<file path="src/rtl/fetch_unit.sv">
// fetch_unit: instruction fetch sequencer sitting between the PC register and
// the instruction-memory read port. Latches PC into mem_addr, runs the read
// handshake, loads IR, and pulses incPC/pc_enable one cycle after each load.
// A redirect aborts a fetch in flight or discards a held instruction, and
// cancels a pending increment so the PC register can load the branch target.
// Optional performance counters are built only when FETCH_PERF_CNT_EN is
// defined; otherwise fetch_count and stall_count are tied to zero.
module fetch_unit #(
   parameter logic [31:0] RESET_IR = 32'h0000_0000
) (
   input  logic        clock,
   input  logic        clear,
   input  logic        fetch_go,
   input  logic [31:0] PC,
   input  logic        redirect,
   output logic [31:0] mem_addr,
   output logic        mem_read,
   input  logic        mem_ready,
   input  logic [31:0] mem_rdata,
   output logic [31:0] IR,
   output logic        ir_valid,
   input  logic        ir_ack,
   output logic        incPC,
   output logic        pc_enable,
   output logic        busy,
   output logic [31:0] fetch_count,
   output logic [31:0] stall_count
);

   typedef enum logic [1:0] {
      ST_IDLE = 2'd0,
      ST_REQ  = 2'd1,
      ST_HOLD = 2'd2
   } state_t;

   state_t      state_q, state_d;
   logic [31:0] mem_addr_q, mem_addr_d;
   logic [31:0] ir_q, ir_d;
   logic        ir_valid_q, ir_valid_d;
   logic        inc_pending_q, inc_pending_d;

   // Next-state logic: redirect always wins over a memory response or an ack,
   // and inc_pending is only ever high for the single cycle after an IR load.
   always_comb begin
      state_d       = state_q;
      mem_addr_d    = mem_addr_q;
      ir_d          = ir_q;
      ir_valid_d    = ir_valid_q;
      inc_pending_d = 1'b0;
      case (state_q)
         ST_IDLE: begin
            if (fetch_go && !redirect) begin
               state_d    = ST_REQ;
               mem_addr_d = PC;
            end
         end
         ST_REQ: begin
            if (redirect) begin
               state_d = ST_IDLE;
            end else if (mem_ready) begin
               state_d       = ST_HOLD;
               ir_d          = mem_rdata;
               ir_valid_d    = 1'b1;
               inc_pending_d = 1'b1;
            end
         end
         ST_HOLD: begin
            if (redirect || ir_ack) begin
               state_d    = ST_IDLE;
               ir_valid_d = 1'b0;
            end
         end
         default: begin
            state_d    = ST_IDLE;
            ir_valid_d = 1'b0;
         end
      endcase
   end

   // State register; clear abandons any fetch immediately.
   always_ff @(posedge clock or posedge clear) begin
      if (clear) begin
         state_q       <= ST_IDLE;
         mem_addr_q    <= 32'h0000_0000;
         ir_q          <= RESET_IR;
         ir_valid_q    <= 1'b0;
         inc_pending_q <= 1'b0;
      end else begin
         state_q       <= state_d;
         mem_addr_q    <= mem_addr_d;
         ir_q          <= ir_d;
         ir_valid_q    <= ir_valid_d;
         inc_pending_q <= inc_pending_d;
      end
   end

   // Outputs: mem_read and busy are Moore; the increment is gated live by
   // redirect so a branch in the increment cycle lets the target load instead.
   always_comb begin
      mem_read  = (state_q == ST_REQ);
      busy      = (state_q != ST_IDLE);
      incPC     = inc_pending_q & ~redirect;
      pc_enable = inc_pending_q & ~redirect;
      mem_addr  = mem_addr_q;
      IR        = ir_q;
      ir_valid  = ir_valid_q;
   end

`ifdef FETCH_PERF_CNT_EN
   logic        ir_load;
   logic        req_stall;
   logic [31:0] fetch_count_q, fetch_count_d;
   logic [31:0] stall_count_q, stall_count_d;

   assign ir_load   = (state_q == ST_REQ) & ~redirect & mem_ready;
   assign req_stall = (state_q == ST_REQ) & ~mem_ready;

   // Counter increments: loads into IR, and REQ cycles with no data, which
   // includes a cycle aborted by redirect. Both wrap naturally at 32 bits.
   always_comb begin
      fetch_count_d = fetch_count_q + (ir_load ? 32'd1 : 32'd0);
      stall_count_d = stall_count_q + (req_stall ? 32'd1 : 32'd0);
   end

   // Counter registers, cleared only by clear.
   always_ff @(posedge clock or posedge clear) begin
      if (clear) begin
         fetch_count_q <= 32'h0000_0000;
         stall_count_q <= 32'h0000_0000;
      end else begin
         fetch_count_q <= fetch_count_d;
         stall_count_q <= stall_count_d;
      end
   end

   assign fetch_count = fetch_count_q;
   assign stall_count = stall_count_q;
`else
   assign fetch_count = 32'h0000_0000;
   assign stall_count = 32'h0000_0000;
`endif

endmodule

</file>
<file path="config.mk">
export PLATFORM = asap7
export DESIGN_NAME = fetch_unit
export DESIGN_NICKNAME = d
export VERILOG_FILES = /design/src/rtl/fetch_unit.sv
export SDC_FILE = /design/constraint.sdc
export NUM_CORES = 1
export LEC_CHECK = 0
export ABC_CLOCK_PERIOD_IN_PS = 319
export BUFFER_PORTS_ARGS = -buffer_cell BUFx2_ASAP7_75t_R
export CAP_MARGIN = 20
export CORE_MARGIN = 2
export CORE_UTILIZATION = 45
export CORNER = TC
export CTS_BUF_LIST = BUFx8_ASAP7_75t_R
export DETAILED_ROUTE_END_ITERATION = 16
export PLACE_DENSITY = 0.78
export SETUP_SLACK_MARGIN = 2.0
export SYNTH_ARGS = -nofsm -noshare
export SYNTH_HDL_FRONTEND = slang
export SYNTH_SLANG_ARGS = --single-unit
</file>
<file path="constraint.sdc">
# times in ps, capacitances in fF
create_clock -name clock -period 319 [get_ports clock]
set_input_delay 15.95 -clock clock [delete_from_list [all_inputs] [get_ports clock]]
set_output_delay 15.95 -clock clock [all_outputs]
set_load 0.5 [all_outputs]
</file>
==> results list <==
* Area Growth Syn to Fin: 23.96%
* Seq pwr share: 41.7%
* Period utilization: 80.85%
* Share of cells above drive strength 1: 40.90%
- Layout Utilization: 57.66%
- Standard-cell row count: 39
* CTS tree: built
* Measured slew at the worst slew-check pin: 159.8 ps
* Internal power of the cells: 0.5678 mW
- Maximum root-to-sink buffer count: 2
- After routing, the total negative slack on setup checks comes to 0 ps.
- Combinational fraction of design power: 30.5%
- After synthesis, the largest area contributor takes up 48.98% of total cell area.
* Clock latency on the worst-skew pair: 52 ps
* Postcts setup bufs: 0
- STA classifies the critical path startpoint as a register.
- RR Endpoint: mem_addr[28]$_DFFE_PP0P_
- Subtracting the final worst setup slack from the clock period gives 257.9 ps.
- At the end of routability-driven placement, the weighted congestion stood at 0.5687.
- TritonCTS buffer count: 9
- The startpoint identified for the worst register-to-register timing path is state_q[1]$_DFFE_PP0P_.
- Counting cells, the worst reg-to-reg path comes to 2.
- Fill cells: 594
- First-pass iteration count of the detailed router: 4
- Summing every instance area after synthesis gives 52.63 µm².
- Fin. Hold Viols: 0
- Cell Chain, Critical Path: AND4x2 > OA21x2
* Routed length per instance: 2.165 µm
* Core Box Area: 113.2 µm²
* Antenna Cells: 0
- The top cell types in the final layout, fill and taps aside, are 141 x BUFx2, 68 x DFFASRHQNx1, 68 x TIEHIx1, 67 x INVx1, 65 x OA21x2.
* Clock-pin transition on the worst setup and hold timing paths: 16 ps
- Setup repair after global routing missed its margin: no
- Number of clock sinks seen by CTS: 68
* Slew headroom: 50.07%
- Largest net degree at the start of global routing: 66
- Number of gates resized after cts: 0
- Synthesized area divided by synthesized cell count: 0.1385 µm²
- Yosys attributes the largest share of cell area to DFFASRHQNx1 49%, OA21x2 13%, BUFx2 11%.
- In this run, post-CTS hold repair placed 3 buffers.
* Die X-Extent: 14.81 µm
- Cell accounting for the most synthesized area: DFFASRHQNx1
- In this run the register-to-register setup slack is 61 ps.
- The max-slew violation count came to 0.
- Number of instances in the synthesized netlist: 380
- The largest single stage delay on the critical path is 98 ps.
- Along the worst hold path, the cell count comes to 3.
* Peak ir drop on the vdd network: 5.706 mV
* Vertical die dimension: 14.81 µm
* Critical-path top delay cell: AND4x2
* Worst Clk Skew: 2.383 ps
- The via count of the first global-routing pass is 3710.
* Outcome: finished clean
* Register bit count reported by yosys: 68
* First-pass GRT wire length: 2078 µm
- Placed wire-length estimate: 1068 µm
- Most frequent standard cell in the layout excluding fill and tap cells: BUFx2
* Initial cell density of the core: 46.51%
* DR DRC count: 0
* Max-capacitance violation count: 0
- Global routing finished with a remaining overflow of 0.
- Total buffers and inverters traversed by the critical path: 0
- The root buffer cell chosen for the clock tree is BUFx8.
- Boundary pin count: 203
- Summed over all nets, the switching power comes to 0.2246 mW.
- The die covers 219.5 µm².
- Power density of the placed cells: 12150 nW/µm²
- Derived from the worst setup path, the maximum achievable clock frequency is 3.877 GHz.
- The worst hold path belongs to the class in -> reg.
* Switching power as a share of total power: 28.35%
* Buffers added on ports: 138
- At the worst endpoint, the arrival time is 292 ps.
- Type of the worst setup path: reg -> reg
- Summed over all layers, the routed wires come to 1418 µm.
- Final net count: 642
- Leak Pwr: 41.66 nW
- Setup violations remaining at the end of the flow were counted as 0.
* Min-delay src: PC[17]
- OpenSTA, run right after detailed placement, puts the worst setup slack at 66.48 ps.
- Critical Path Fanout Max: 32
* Vias per std cell: 6.302
* Share of the yosys chip area belonging to registers: 48.98%
- The clock tree synthesis step divided the H-tree into 3 levels.
* Sink of the worst hold path: mem_addr[17]$_DFFE_PP0P_
- In the post-route analysis, the smallest setup slack over all paths is 61.09 ps.
- The share of total power dissipated in the clock network is 27.8%.
- Yosys warnings: 1
- Data required time of the worst path: 353 ps
* Number of library cell types mapped by synthesis: 21
* Family of cells with the greatest summed delay on the critical path: simple AND/OR/NAND/NOR gates
- First-iteration detailed-routing DRC count: 87
- The tightest hold path in the finished design has a slack of 8.941 ps.
* Setup crit end kind: register
- Across all layers, the routed design uses 4128 vias.
* GR Util All Layers: 7.484%
* Detail Route Antenna Nets: 0
-- worst max-delay path by stage --
stage                                 startpoint                        to  slack [ps]  depth (start not counted)
after floorplan           state_q[0]$_DFFE_PP0P_        IR[10]$_DFFE_PP0P_         116                          5
after global placement    state_q[1]$_DFFE_PP0P_  mem_addr[22]$_DFFE_PP0P_          71                          2
after detailed placement  state_q[1]$_DFFE_PP0P_  mem_addr[28]$_DFFE_PP0P_          66                          2
after CTS                 state_q[1]$_DFFE_PP0P_        IR[22]$_DFFE_PP0P_          66                          3
after global routing      state_q[1]$_DFFE_PP0P_  mem_addr[29]$_DFFE_PP0P_          54                          2
final                     state_q[1]$_DFFE_PP0P_  mem_addr[28]$_DFFE_PP0P_          61                          2
-- cell families (layout without fill, tap and decap cells) --
group,Yosys count,after routing,synth area share (%)
other cells,2,132,0.1662
flops,68,68,48.98
compound gates,66,66,12.83
simple gates,76,76,15.40
buf+inv,168,235,22.63
-- worst register-to-register path, stage by stage, from the launching register on --
cell and delay, ps:
DFFASRHQNx1 90, AND4x2 98, OA21x2 52
-- synth_stat cells --
library cell  number
TIEHIx1            1
AND4x1             2
OR4x1             32
AND3x1             3
INVx5              1
OA21x2            65
NAND2x1            2
AND2x2             2
BUFx6f            12
BUFx12f            4
TIELOx1            1
INVx1             68
BUFx3              1
OAI21x1            1
OR5x1             32
NOR2x1             1
BUFx2             80
AND4x2             1
INVx2              2
OR3x1              1
DFFASRHQNx1       68
-- power by group through the flow --
| stage | combinational, mW | sequential (mW) | clock, mW |
|---|---|---|---|
| after CTS | 0.244 | 0.331 | 0.223 |
| final | 0.242 | 0.330 | 0.220 |
| after global placement | 0.239 | 0.335 | 0 |
| after floorplan | 0.162 | 0.334 | 0 |
| after global routing | 0.258 | 0.333 | 0.231 |
| after detailed placement | 0.242 | 0.335 | 0 |
-- routing by layer --
metal	routed length [µm]	vias up	global-route usage [%]	part of all wire (%)
M4	240	120	4.894	17
M5	124	2	3.295	8.7
M3	612	438	13.60	43
M1	-	1461	-	-
M6	0	0	0	0
M2	440	2107	15.33	31
M7	0	-	0	0
-- cell type report --
class | count | area [µm²] | area share [%]
clock buffers | 11 | 1.925 | 2.950
clock inverters | 5 | 0.4228 | 0.6480
inverters | 71 | 3.208 | 4.916
multi-input cells | 142 | 14.86 | 22.77
flip-flops and latches | 68 | 25.78 | 39.51
well taps | 78 | 2.274 | 3.486
tie cells | 132 | 5.774 | 8.849
repair buffers | 148 | 11.01 | 16.87
-- sequential cells by signal, indices dropped and copies added, names as in the netlist --
| signal | cells |
|---|---|
| IR | 32 |
| mem_addr | 32 |
| state_q | 2 |
| inc_pending_q | 1 |
| ir_valid | 1 |
-- per-stage QoR --
step / cells / cell area [µm²] / power, mW
2_1_floorplan: 510 / 58.32 / 0.4958
3_3_place_gp: 636 / 62.68 / 0.5739
3_5_place_dp: 636 / 62.68 / 0.5770
4_1_cts: 655 / 65.25 / 0.7972
5_1_grt: 655 / 65.25 / 0.8218
6_report: 655 / 65.25 / 0.7925
Note: power is estimated with default switching activity, not from simulation.
